## src/rtl/tt_um_jleugeri_ttt_event_router.sv

```systemverilog
// tt_um_jleugeri_ttt_event_router: multi-cycle saturating event router over a programmable good/bad synapse table
module tt_um_jleugeri_ttt_event_router #(
   parameter int NUM_PROCESSORS = 10,
   parameter int NEW_TOKENS_BITS = 4,
   localparam int IDX_BITS = $clog2(NUM_PROCESSORS)
) (
   input  logic                                      clk,
   input  logic                                      reset,
   input  logic                                      go,
   input  logic [2*NUM_PROCESSORS-1:0]               tstartstop,
   input  logic                                      cfg_we,
   input  logic [IDX_BITS-1:0]                       cfg_src,
   input  logic [IDX_BITS-1:0]                       cfg_tgt,
   input  logic [1:0]                                cfg_code,
   output logic                                      busy,
   output logic                                      done,
   output logic [IDX_BITS-1:0]                       src_idx,
   output logic [NEW_TOKENS_BITS*NUM_PROCESSORS-1:0] new_good_tokens,
   output logic [NEW_TOKENS_BITS*NUM_PROCESSORS-1:0] new_bad_tokens
);
   localparam int N = NUM_PROCESSORS;
   localparam int B = NEW_TOKENS_BITS;
   localparam logic [IDX_BITS-1:0] LAST = IDX_BITS'(N - 1);
   localparam logic signed [B-1:0] MAX = {1'b0, {(B-1){1'b1}}};
   localparam logic signed [B-1:0] MIN = {1'b1, {(B-1){1'b0}}};
   localparam logic signed [B-1:0] ONE = {{(B-1){1'b0}}, 1'b1};
   typedef enum logic [1:0] {IDLE, SCAN, FANOUT, DONE} state_t;
   state_t state, state_nx;
   logic [2*N-1:0] ev;
   logic [1:0] syn [N][N];
   logic signed [B-1:0] good_acc [N];
   logic signed [B-1:0] bad_acc [N];
   logic [IDX_BITS-1:0] tgt;
   logic [1:0] pair;
   logic [1:0] code;
   logic active, last_src, last_tgt, ready;
   assign pair     = ev[2*src_idx +: 2];
   assign active   = pair[0] ^ pair[1];
   assign code     = syn[src_idx][tgt];
   assign last_src = src_idx == LAST;
   assign last_tgt = tgt == LAST;
   assign ready    = state == IDLE || state == DONE;
   function automatic logic signed [B-1:0] step(input logic signed [B-1:0] a, input logic up);
      return up ? (a == MAX ? a : a + ONE) : (a == MIN ? a : a - ONE);
   endfunction
   // next-state: scan sources, fan out active ones over every target
   always_comb begin
      state_nx = state;
      case (state)
         IDLE, DONE: state_nx = go ? SCAN : state;
         SCAN:       state_nx = active ? FANOUT : (last_src ? DONE : SCAN);
         FANOUT:     state_nx = last_tgt ? (last_src ? DONE : SCAN) : FANOUT;
         default:    state_nx = IDLE;
      endcase
   end
   // state, table, snapshot, counters and saturating accumulators
   always_ff @(posedge clk) begin
      if (reset) begin
         state   <= IDLE;
         busy    <= 1'b0;
         done    <= 1'b0;
         src_idx <= '0;
         tgt     <= '0;
         ev      <= '0;
         for (int i = 0; i < N; i++) begin
            good_acc[i] <= '0;
            bad_acc[i]  <= '0;
            for (int k = 0; k < N; k++) syn[i][k] <= 2'b00;
         end
      end else begin
         state <= state_nx;
         busy  <= state_nx == SCAN || state_nx == FANOUT;
         done  <= state_nx == DONE && state != DONE;
         if (ready && cfg_we && cfg_src <= LAST && cfg_tgt <= LAST) syn[cfg_src][cfg_tgt] <= cfg_code;
         if (ready && go) begin
            ev      <= tstartstop;
            src_idx <= '0;
            tgt     <= '0;
            for (int i = 0; i < N; i++) begin
               good_acc[i] <= '0;
               bad_acc[i]  <= '0;
            end
         end else if (state == SCAN) begin
            if (active) tgt <= '0;
            else if (!last_src) src_idx <= src_idx + 1'b1;
         end else if (state == FANOUT) begin
            if (code == 2'b01) good_acc[tgt] <= step(good_acc[tgt], pair[0]);
            if (code == 2'b10) bad_acc[tgt] <= step(bad_acc[tgt], pair[0]);
            if (!last_tgt) tgt <= tgt + 1'b1;
            else if (!last_src) src_idx <= src_idx + 1'b1;
         end
      end
   end
   for (genvar j = 0; j < N; j++) begin : g_out
      assign new_good_tokens[j*B +: B] = good_acc[j];
      assign new_bad_tokens[j*B +: B]  = bad_acc[j];
   end
endmodule

```

## config.mk

```make
export PLATFORM = asap7
export DESIGN_NAME = tt_um_jleugeri_ttt_event_router
export DESIGN_NICKNAME = d
export VERILOG_FILES = /design/src/rtl/tt_um_jleugeri_ttt_event_router.sv
export SDC_FILE = /design/constraint.sdc
export NUM_CORES = 1
export LEC_CHECK = 0
export ABC_AREA = 0
export BUFFER_PORTS_ARGS = -buffer_cell BUFx2_ASAP7_75t_R
export CAP_MARGIN = 20
export CORE_UTILIZATION = 50
export CORNER = TC
export CTS_CLUSTER_SIZE = 24
export DETAILED_ROUTE_END_ITERATION = 10
export PLACE_DENSITY = 0.76
export SLEW_MARGIN = 20
export SYNTH_ARGS = -nofsm -noshare
export SYNTH_HDL_FRONTEND = slang
export SYNTH_SLANG_ARGS = --single-unit
```

## constraint.sdc

```tcl
# times in ps, capacitances in fF
create_clock -name clk -period 450 [get_ports clk]
set_input_delay 112.5 -clock clk [delete_from_list [all_inputs] [get_ports clk]]
set_output_delay 112.5 -clock clk [all_outputs]
set_load 3 [all_outputs]
```

==> results.ini, run 1 <==
[run_status]
status = finished, violations left
violated_checks = negative setup slack

[cts]
insertion_delay_ps = 94
cts.htree.levels = 1
cts_root_buffer = BUFx8_ASAP7_75t_R
cts.path.max_buffers = 3
worst_setup_hold_path_clk_slew_ps = 20
tritoncts_buffers = 19
cts_tree = done
cts_num_sinks = 320
number_of_buffers_inserted_by_hold_repair_at_cts = 0

[setup_path]
setup.worst_path.class = register to register
critPathLaunchType = register
worstSetupEndpointType = register
worst-endpoint-arrival_ps = 535
critical_path_maximum_fanout = 55
required_ps = 531
rr_worst_depth = 10

[sta]
final.period_utilization = 1.01
postLayoutSetupSlackWorst_ps = -3.54
finalSetupViolCount = 16
rsz0062_at_grt = yes
report.final.hold_viol_count = 0
timing.final.crit_period_ps = 454
fin_skew_ps = 11.6
tightest_slew_ps = 304
slew_headroom = 0.0498
maxClockFrequency_mhz = 2200
hold_ws_ps = 49.4
number_of_max_slew_violations_in_the_final_report = 0

[die]
die_x_um = 24.4
rows = 82
die_height_um = 24.4
boundaryPins = 120
core_region_area_sq_um = 494
die_area_sq_um = 594
floorplan.initialDensity = 0.507

[logic_synthesis]
synth.cell_area_sq_um = 250
synth_fp_nets = 2072
netlist_top_cells_area = DFFHQNx1_ASAP7_75t_R 37%, OA211x2_ASAP7_75t_R 9.2%, NAND2x1_ASAP7_75t_R 7.6%, OA21x2_ASAP7_75t_R 6.9%, OAI21x1_ASAP7_75t_R 6.4%
post-synth-top-area-cell = DFFHQNx1_ASAP7_75t_R
netlist_instances = 2038
yosys.area.top_type_share = 0.373
seq_area_frac_synth = 0.373
async_reset_ff_frac = 0
yosys_register_bits = 320
synth.avg_cell_area_sq_um = 0.123
synth_flop_cell = DFFHQNx1_ASAP7_75t_R
synthDistinctLibCells = 43
synth-warning-count = 7

[cells_and_area]
layout-drive-gt1-share = 0.337
final_cells = 2264
syn_to_final_growth_pct = 6.22
fillers = 2461
finish.net_count = 2121
antenna_cells_inserted = 0

[detailed_routing]
route.detailed.vias_per_inst = 8.38
routed-via-count = 18967
drt-wirelength-per-cell_um = 2.60
drt_wl_total_um = 5890
postRouteAntennaNets = 0
remaining_drc_errors = 0
dr.pass1.iters = 4
detail_route.iter0.violations = 504

[grt]
via_count_of_the_first_global_routing_pass = 16551
grt_start_max_net_pins = 110
grtUsageTotal = 0.116
global_route_total_overflow = 0
first_pass_grt_wire_length_um = 8890

[power]
switching_part_of_the_total_power = 0.331
pwr-share-clk = 0.288
seqPwrFrac = 0.428
total_leakage_power_nw = 289
total_switching_power_uw = 707
p_int_mw = 1.43
power_frac_comb = 0.284
power.density_nw_per_um2 = 8030
peakVddDrop_uv = 3840

[placed_design]
place_congestion = 0.589
buffer_ports.inserted = 119
dpl.cell_count = 2221
dp_hpwl_um = 4170

[worst_hold_path]
worst_hold_path_type = input pin to register
worstHoldPathCells = 2

[job]
cap_viol_max_count = 0

power by group through the flow:
stage,clock network [mW],registers (mW),logic (mW)
CTS,0.617,0.915,0.588
finish,0.616,0.914,0.606
global placement,0,0.943,0.581
detailed placement,0,0.943,0.585
floorplan,0,0.938,0.499
global route,0.640,0.914,0.628
path summary, 6_finish.rpt:
| path | from | endpoint | slack [ps] |
|---|---|---|---|
| setup / recovery | register | bad_acc[9][2] | -4 |
| hold / removal | tstartstop[3] | ev[3] | 49 |
| setup reg to reg | register | bad_acc[9][2] | -4 |
| hold reg to reg | syn[9][7] | syn[9][7] | 66 |
metal layers:
metal / wire, um / part of all wire / track usage / up-vias
M1: - / - / - / 7147
M2: 2100 / 0.36 / 0.274 / 10303
M3: 2990 / 0.51 / 0.248 / 1406
M4: 689 / 0.12 / 0.0211 / 111
M5: 112 / 0.019 / 0.0153 / 0
M6: 0 / 0 / 0 / 0
M7: 0 / 0 / 0 / -
final cells by class:
type / instances / area, sq um / share of cell area
clock buffer: 24 / 6.33 / 0.0238
clock inverter: 10 / 0.933 / 0.00351
inverter: 239 / 10.6 / 0.0397
multi-input combinational: 1320 / 133 / 0.500
sequential: 320 / 93.4 / 0.351
tap: 164 / 4.78 / 0.0180
timing repair buffer: 187 / 16.9 / 0.0637
logic make-up (layout without fill, tap and decap cells):
group / Yosys count / after routing / share of synthesized area
buffers and inverters: 398 / 460 / 0.0959
DFF: 320 / 320 / 0.373
and+or+nand+nor: 564 / 564 / 0.204
AOI/OAI and AO/OA: 753 / 753 / 0.325
xor gates and xnor gates: 3 / 3 / 0.00192
registers in the layout, indices dropped and copies added (netlist names), named ones only:
name,flops
ev,20
good_acc,40
syn,200
busy,1
src_idx,4
tgt,4
state,2
bad_acc,40
done,1
through the flow:
step	setup TNS (ps)	setup WS [ps]	total power, mW	utilization	cell area [sq um]
floorplan	0	45.3	1.44	-	250
global placement	0	9.62	1.52	0.521	257
detailed placement	0	4.77	1.53	0.521	257
CTS	0	1.91	2.12	0.536	265
global route	-2.11	-1.33	2.18	0.538	266
finish	-21.6	-3.54	2.14	0.538	266
what timing repair did:
item / in CTS / in global routing
gates cloned: 1 / 2
pin swaps: 0 / 8
setup endpoints to repair: 1 / 79
gates resized for setup: 2 / 5
setup buffers: 0 / 6
synth_stat cells (7+ instances only):
cell                  count
OR3x1_ASAP7_75t_R        99
NOR2x1_ASAP7_75t_R       58
BUFx6f_ASAP7_75t_R        7
BUFx3_ASAP7_75t_R        23
DFFHQNx1_ASAP7_75t_R    320
AND3x1_ASAP7_75t_R       65
OAI21x1_ASAP7_75t_R     137
AO33x2_ASAP7_75t_R        8
AO21x2_ASAP7_75t_R        7
AO32x1_ASAP7_75t_R       39
NOR3x1_ASAP7_75t_R        7
INVx1_ASAP7_75t_R       236
OA21x2_ASAP7_75t_R      170
AOI21x1_ASAP7_75t_R       9
AO21x1_ASAP7_75t_R      168
OA211x2_ASAP7_75t_R     198
OR4x1_ASAP7_75t_R        22
BUFx2_ASAP7_75t_R       119
AND2x2_ASAP7_75t_R       37
OR2x2_ASAP7_75t_R        43
NAND2x1_ASAP7_75t_R     216
worst max-delay path, cell delays in order, from the launching register on:
cell and delay, ps:
DFFHQNx3_ASAP7_75t_R 89, BUFx12f_ASAP7_75t_R 33, OA211x2_ASAP7_75t_R 55, OA21x2_ASAP7_75t_R 25, AO21x1_ASAP7_75t_R 29, OAI21x1_ASAP7_75t_R 17
AND5x2_ASAP7_75t_R 49, NAND2x2_ASAP7_75t_R 14, BUFx6f_ASAP7_75t_R 27, OA211x2_ASAP7_75t_R 42, AO21x1_ASAP7_75t_R 23
cell usage in the layout (no fill, tap or decap), types with 2 or more instances in the layout:
cell type and n:
AND2x2_ASAP7_75t_R 37, AND2x4_ASAP7_75t_R 4, AND3x1_ASAP7_75t_R 65, AND4x1_ASAP7_75t_R 5
AO21x1_ASAP7_75t_R 168, AO21x2_ASAP7_75t_R 7, AO221x1_ASAP7_75t_R 4, AO22x1_ASAP7_75t_R 2
AO32x1_ASAP7_75t_R 39, AO33x2_ASAP7_75t_R 8, AOI211x1_ASAP7_75t_R 3, AOI21x1_ASAP7_75t_R 9
AOI221x1_ASAP7_75t_R 3, BUFx10_ASAP7_75t_R 4, BUFx16f_ASAP7_75t_R 18, BUFx2_ASAP7_75t_R 121
BUFx3_ASAP7_75t_R 42, BUFx4f_ASAP7_75t_R 3, BUFx6f_ASAP7_75t_R 17, BUFx8_ASAP7_75t_R 3
DFFHQNx1_ASAP7_75t_R 318, INVx1_ASAP7_75t_R 235, INVx2_ASAP7_75t_R 2, INVx3_ASAP7_75t_R 6
INVx5_ASAP7_75t_R 3, NAND2x1_ASAP7_75t_R 216, NAND2x2_ASAP7_75t_R 2, NOR2x1_ASAP7_75t_R 58
NOR3x1_ASAP7_75t_R 7, OA211x2_ASAP7_75t_R 198, OA21x2_ASAP7_75t_R 170, OA33x2_ASAP7_75t_R 3
OAI21x1_ASAP7_75t_R 137, OR2x2_ASAP7_75t_R 43, OR3x1_ASAP7_75t_R 99, OR4x1_ASAP7_75t_R 22
OR5x1_ASAP7_75t_R 2, XOR2x2_ASAP7_75t_R 2
Note: power is estimated with default switching activity, not from simulation.
==> run 2: changes to the inputs <==
- CELL_PAD_IN_SITES_DETAIL_PLACEMENT: default -> 0
- CELL_PAD_IN_SITES_GLOBAL_PLACEMENT: default -> 1
- CORE_UTILIZATION: 50 -> 48
- CTS_CLUSTER_SIZE: 24 -> 12
- PLACE_DENSITY: 0.76 -> 0.87
==> run 2 against run 1 <==
  * The flow now finishes without violations
  * Routed wire length rose by 3.0%
  * Maximum frequency rose by 1.1%
  * Clock-buffer cell count rose by 20
  * Power rose by 9.6%
  * Combinational power rose by 2%
  * Flip-flop and latch count did not move
  * Largest power group unchanged
==> results.ini, run 2 (same netlist as run 1, synthesis figures left out) <==
[run_status]
status = complete, no violations

[die]
die_height_um = 24.8
core_region_area_sq_um = 517
boundaryPins = 120
floorplan.initialDensity = 0.484
die_area_sq_um = 617
die_x_um = 24.8
rows = 84

[cells_and_area]
largest_registers = syn (200), bad_acc (40), good_acc (40)
most-common-layout-cells = 318 x DFFHQNx1_ASAP7_75t_R, 235 x INVx1_ASAP7_75t_R, 214 x NAND2x1_ASAP7_75t_R, 198 x OA211x2_ASAP7_75t_R, 170 x OA21x2_ASAP7_75t_R
finish.net_count = 2151
syn_to_final_growth_pct = 8.97
fillers = 2626
largest_reg_flops = 200
layout_commonest_cell = DFFHQNx1_ASAP7_75t_R
top_register = syn
antenna_cells_inserted = 0
layout-drive-gt1-share = 0.348

[worst_hold_path]
worstHoldStart = tstartstop[11]
worst_hold_path_type = input pin to register
worstHoldPathCells = 2
min_to = ev[11]

[detailed_routing]
dr.pass1.iters = 4
drt_wl_total_um = 6070
wirelength_m2_um = 2200
m3_wirelength_um = 3060
top_layer_used = M6
wl_m4_um = 679
remaining_drc_errors = 0
routed-via-count = 19029
detail_route.iter0.violations = 478
postRouteAntennaNets = 0
drt-wirelength-per-cell_um = 2.64
route.detailed.vias_per_inst = 8.28

[sta]
fin_skew_ps = 15.4
maxClockFrequency_mhz = 2230
slew_headroom = 0.144
report.final.hold_viol_count = 0
tightest_slew_ps = 274
hold_ws_ps = 38.8
finalSetupViolCount = 0
timing.final.crit_period_ps = 449
final.period_utilization = 0.997
postLayoutSetupSlackWorst_ps = 1.49
number_of_max_slew_violations_in_the_final_report = 0
rsz0062_at_grt = yes

[cts]
cts_tree = done
tritoncts_buffers = 30
cts.htree.levels = 1
cts.path.max_buffers = 3
insertion_delay_ps = 106
number_of_buffers_inserted_by_hold_repair_at_cts = 0
cts_num_sinks = 320
cts_root_buffer = BUFx8_ASAP7_75t_R
worst_setup_hold_path_clk_slew_ps = 15

[grt]
first_pass_grt_wire_length_um = 8950
via_count_of_the_first_global_routing_pass = 16588
grtUsageTotal = 0.112
global_route_total_overflow = 0
grt_start_max_net_pins = 105

[setup_path]
rr_worst_depth = 13
critical_path.reg2reg.endpoint = bad_acc[0][3]
setup.worst_path.class = register to register
worstSetupEndpointType = register
required_ps = 538
critPathLaunchType = register
critical_path_maximum_fanout = 22
worst-endpoint-arrival_ps = 536
r2r_slack_ps = 1

[placed_design]
dp_hpwl_um = 4180
buffer_ports.inserted = 119
place_congestion = 0.593
placement.setup.worst_slack_ps = 4.97

[power]
peakVddDrop_uv = 4180
total_leakage_power_nw = 303
power.density_nw_per_um2 = 8580

[job]
cap_viol_max_count = 0

[run 2: cell count changes in the layout (fill, tap and decap cells not counted), moves of 4 or more]
cell | previous run | this run
BUFx12f_ASAP7_75t_R | 1 | 9
BUFx16f_ASAP7_75t_R | 18 | 28
BUFx2_ASAP7_75t_R | 121 | 132
BUFx4f_ASAP7_75t_R | 3 | 7
BUFx6f_ASAP7_75t_R | 17 | 23
INVx3_ASAP7_75t_R | 6 | 2
[run 2: how the worst max path moves through the flow]
stage	start	endpoint	slack, ps	cells after the start
4_1_cts	register	good_acc[5][2]	0.2	12
3_5_place_dp	register	good_acc[5][2]	5	12
2_1_floorplan	cfg_src[3]	syn[8][2]	45	10
6_report	register	bad_acc[0][3]	1	13
5_1_grt	register	bad_acc[1][2]	-7	13
3_3_place_gp	register	good_acc[5][0]	15	12
[run 2: power breakdown]
group          switching (mW)  leakage [nW]  total [mW]  internal (mW)
Clock                   0.333          16.1       0.803          0.470
Combinational           0.379           216       0.619          0.240
Sequential             0.0220          70.3       0.918          0.896
[run 2: worst max-delay path: stages (launching register included)]
cell                  delay (ps)
DFFHQNx3_ASAP7_75t_R          73
BUFx6f_ASAP7_75t_R            28
BUFx12f_ASAP7_75t_R           25
BUFx6f_ASAP7_75t_R            24
NAND2x1_ASAP7_75t_R            8
OA211x2_ASAP7_75t_R           35
OA21x2_ASAP7_75t_R            25
AO21x1_ASAP7_75t_R            27
OAI21x1_ASAP7_75t_R           17
AND5x2_ASAP7_75t_R            51
NAND2x2_ASAP7_75t_R           17
BUFx6f_ASAP7_75t_R            28
OA211x2_ASAP7_75t_R           36
AO21x1_ASAP7_75t_R            23
[run 2: stage by stage]
stage	setup TNS (ps)	power [mW]	area [sq um]	utilization	instances
after floorplan	0	1.44	250	-	2038
after detailed placement	0	1.54	258	0.499	2233
after global routing	-216	2.39	273	0.528	2299
after CTS	0	2.33	269	0.521	2279
final	0	2.34	273	0.528	2299
after global placement	0	1.54	258	0.499	2233
[run 2: cell type report]
| cell class | count | area (sq um) | area share |
|---|---|---|---|
| tap | 168 | 4.90 | 0.0180 |
| clock inverter | 2 | 0.627 | 0.00230 |
| clock buffer | 44 | 10.2 | 0.0374 |
| timing repair buffer | 205 | 19.8 | 0.0727 |
| multi-input combinational | 1321 | 133 | 0.488 |
| sequential | 320 | 93.4 | 0.342 |
| inverter | 239 | 10.6 | 0.0388 |
[run 2: repair_timing]
action / CTS / global route
cloned: 0 / 9
setup endpoints to repair: 15 / 80
setup buffers: 0 / 11
pin swaps: 0 / 10
resized for setup: 5 / 38
[run 2: metal layers]
layer | vias to the layer above | global-route usage
M3 | 1221 | 0.241
M6 | 0 | 0
M5 | 2 | 0.0175
M7 | - | 0
M4 | 136 | 0.0227
M2 | 10461 | 0.260
M1 | 7209 | -
==> run 3: changes to the inputs <==
- CORE_UTILIZATION: 48 -> 44
- PLACE_DENSITY: 0.87 -> 0.82
==> run 3 against run 2 <==
  * The run now ends with negative setup slack unresolved
  * Final cell count is essentially flat
  * Sequential share of layout area grew 0.13 points
  * Clock skew grew 0.36 ps
  * Power grew 0.80%
  * Design area shrank 0.35%
  * Non-clock buffer count shrank 17
  * Clock power grew 4.4%
  * Critical path depth shrank 2
  * Global-route usage shrank 0.77 points
  * Critical path type unchanged
==> results.ini, run 3 (same netlist as run 1, synthesis figures left out) <==
[run_status]
status = finished, violations left
violated_checks = negative setup slack

[cells_and_area]
finish.net_count = 2134
largest_registers = syn (200), bad_acc (40), good_acc (40)
multi_input_comb_area_sq_um = 133
syn_to_final_growth_pct = 8.58
antenna_cells_inserted = 0
final_design_area_no_fill_sq_um = 272
fillers = 2845
layout_commonest_cell = DFFHQNx1_ASAP7_75t_R
most-common-layout-cells = 316 x DFFHQNx1_ASAP7_75t_R, 235 x INVx1_ASAP7_75t_R, 214 x NAND2x1_ASAP7_75t_R, 198 x OA211x2_ASAP7_75t_R, 170 x OA21x2_ASAP7_75t_R
largest_reg_flops = 200
final_cells = 2300
area.sequential_sq_um = 93.4
layout-drive-gt1-share = 0.347
top_register = syn

[cts]
worst_setup_hold_path_clk_slew_ps = 14
cts_tree = done
cts_root_buffer = BUFx8_ASAP7_75t_R
tritoncts_buffers = 30
number_of_buffers_inserted_by_hold_repair_at_cts = 0
cts.path.max_buffers = 3
cts_num_sinks = 320
insertion_delay_ps = 107
cts.htree.levels = 1

[sta]
postLayoutSetupSlackWorst_ps = -7.08
rsz0062_at_grt = yes
timing.final.crit_period_ps = 457
maxClockFrequency_mhz = 2190
tightest_slew_ps = 163
number_of_max_slew_violations_in_the_final_report = 0
slew_headroom = 0.490
report.final.hold_viol_count = 0
fin_skew_ps = 15.8
finalSetupTns_ps = -277
finalSetupViolCount = 67
final.period_utilization = 1.02

[worst_hold_path]
worst_hold_path_type = input pin to register

[placed_design]
dpl.cell_count = 2237
dp_hpwl_um = 4200
placement.cell_area_sq_um = 258
place_congestion = 0.597
buffer_ports.inserted = 119

[detailed_routing]
remaining_drc_errors = 0
drt-wirelength-per-cell_um = 2.64
route.detailed.vias_per_inst = 8.25
routed-via-count = 18986
drt_wl_total_um = 6080
postRouteAntennaNets = 0
wl_m4_um = 569
m3_wirelength_um = 3020
dr.pass1.iters = 4
top_layer_used = M5
detail_route.iter0.violations = 506
wirelength_m2_um = 2350

[setup_path]
setup.worst_path.class = register to register
critical_path_maximum_fanout = 15
worst-endpoint-arrival_ps = 548
worstSetupEndpointType = register
worstPathCellList = BUFx4f > BUFx4f > AND2x4 > OA211x2 > OR4x1 > AO32x1 > OA222x2 > NAND2x2 > BUFx4f > NOR2x1 > AO21x1
cp_delay_by_family_top = compound AO/OA/AOI/OAI gates
required_ps = 541
cpMostUsedCell = BUFx4f_ASAP7_75t_R
cpMaxStageDelayCell = DFFHQNx3_ASAP7_75t_R
critical_path.max_stage_delay_ps = 77
worst-path-buf-inv = 3
critPathLaunchType = register

[die]
rows = 88
die_height_um = 25.8
floorplan.initialDensity = 0.442
boundaryPins = 120
die_area_sq_um = 668
core_region_area_sq_um = 566
die_x_um = 25.8

[grt]
via_count_of_the_first_global_routing_pass = 16666
global_route_total_overflow = 0
grtUsageTotal = 0.105
first_pass_grt_wire_length_um = 9110
grt_start_max_net_pins = 138

[job]
cap_viol_max_count = 0

[power]
power.density_nw_per_um2 = 8680
peakVddDrop_uv = 5370
total_leakage_power_nw = 297

run 3: cell types whose count changed in the layout (fill, tap and decap cells not counted), sizes merged:
cell and change:
AND2 -1, NAND2 +1, BUF -7
run 3: cell type report:
type	count	share of cell area
repair buffers	188	0.0656
clock inverters	2	0.00231
flip-flops and latches	320	0.344
clock buffers	54	0.0402
well taps	176	0.0189
inverters	239	0.0388
multi-input cells	1321	0.490
run 3: worst paths after layout:
check	cells after the start	to	start	slack, ps
max	11	bad_acc[2][2]	register	-7
min	2	ev[9]	tstartstop[9]	38
max reg2reg	11	bad_acc[2][2]	register	-7
min reg2reg	2	syn[3][6]	syn[3][6]	66
run 3: what timing repair did:
| item | in CTS | in global routing |
|---|---|---|
| resized for setup | 4 | 11 |
| pin swaps | 0 | 8 |
| setup buffers | 1 | 2 |
| setup endpoints to repair | 53 | 80 |
| cloned | 0 | 2 |
run 3: power breakdown:
group	internal [mW]	switching (mW)	leakage, nW	total (mW)
combinational	0.230	0.372	210	0.602
clock	0.491	0.346	16.8	0.838
sequential	0.896	0.0232	70.4	0.919
total	1.62	0.741	297	2.36
run 3: worst reg2reg max path, stage by stage (launching register included):
cell and delay (ps):
DFFHQNx3_ASAP7_75t_R 77, BUFx4f_ASAP7_75t_R 29, BUFx4f_ASAP7_75t_R 25, AND2x4_ASAP7_75t_R 30, OA211x2_ASAP7_75t_R 43, OR4x1_ASAP7_75t_R 44
AO32x1_ASAP7_75t_R 37, OA222x2_ASAP7_75t_R 45, NAND2x2_ASAP7_75t_R 27, BUFx4f_ASAP7_75t_R 32, NOR2x1_ASAP7_75t_R 27, AO21x1_ASAP7_75t_R 31
run 3: metal layers:
layer | up-vias | GRT usage
M3 | 1227 | 0.219
M4 | 138 | 0.0164
M6 | 0 | 0
M7 | - | 0
M2 | 10436 | 0.253
M5 | 0 | 0.0190
M1 | 7185 | -
run 3: stage by stage:
| stage | util | setup slack, ps | hold WS (ps) | power (mW) |
|---|---|---|---|---|
| floorplan | - | 45.3 | 64.5 | 1.44 |
| global route | 0.480 | -16.0 | 31.7 | 2.41 |
| CTS | 0.477 | 0.311 | 29.9 | 2.35 |
| global placement | 0.456 | 10.6 | 65.7 | 1.53 |
| finish | 0.480 | -7.08 | 37.6 | 2.36 |
| detailed placement | 0.456 | 7.26 | 66.4 | 1.53 |
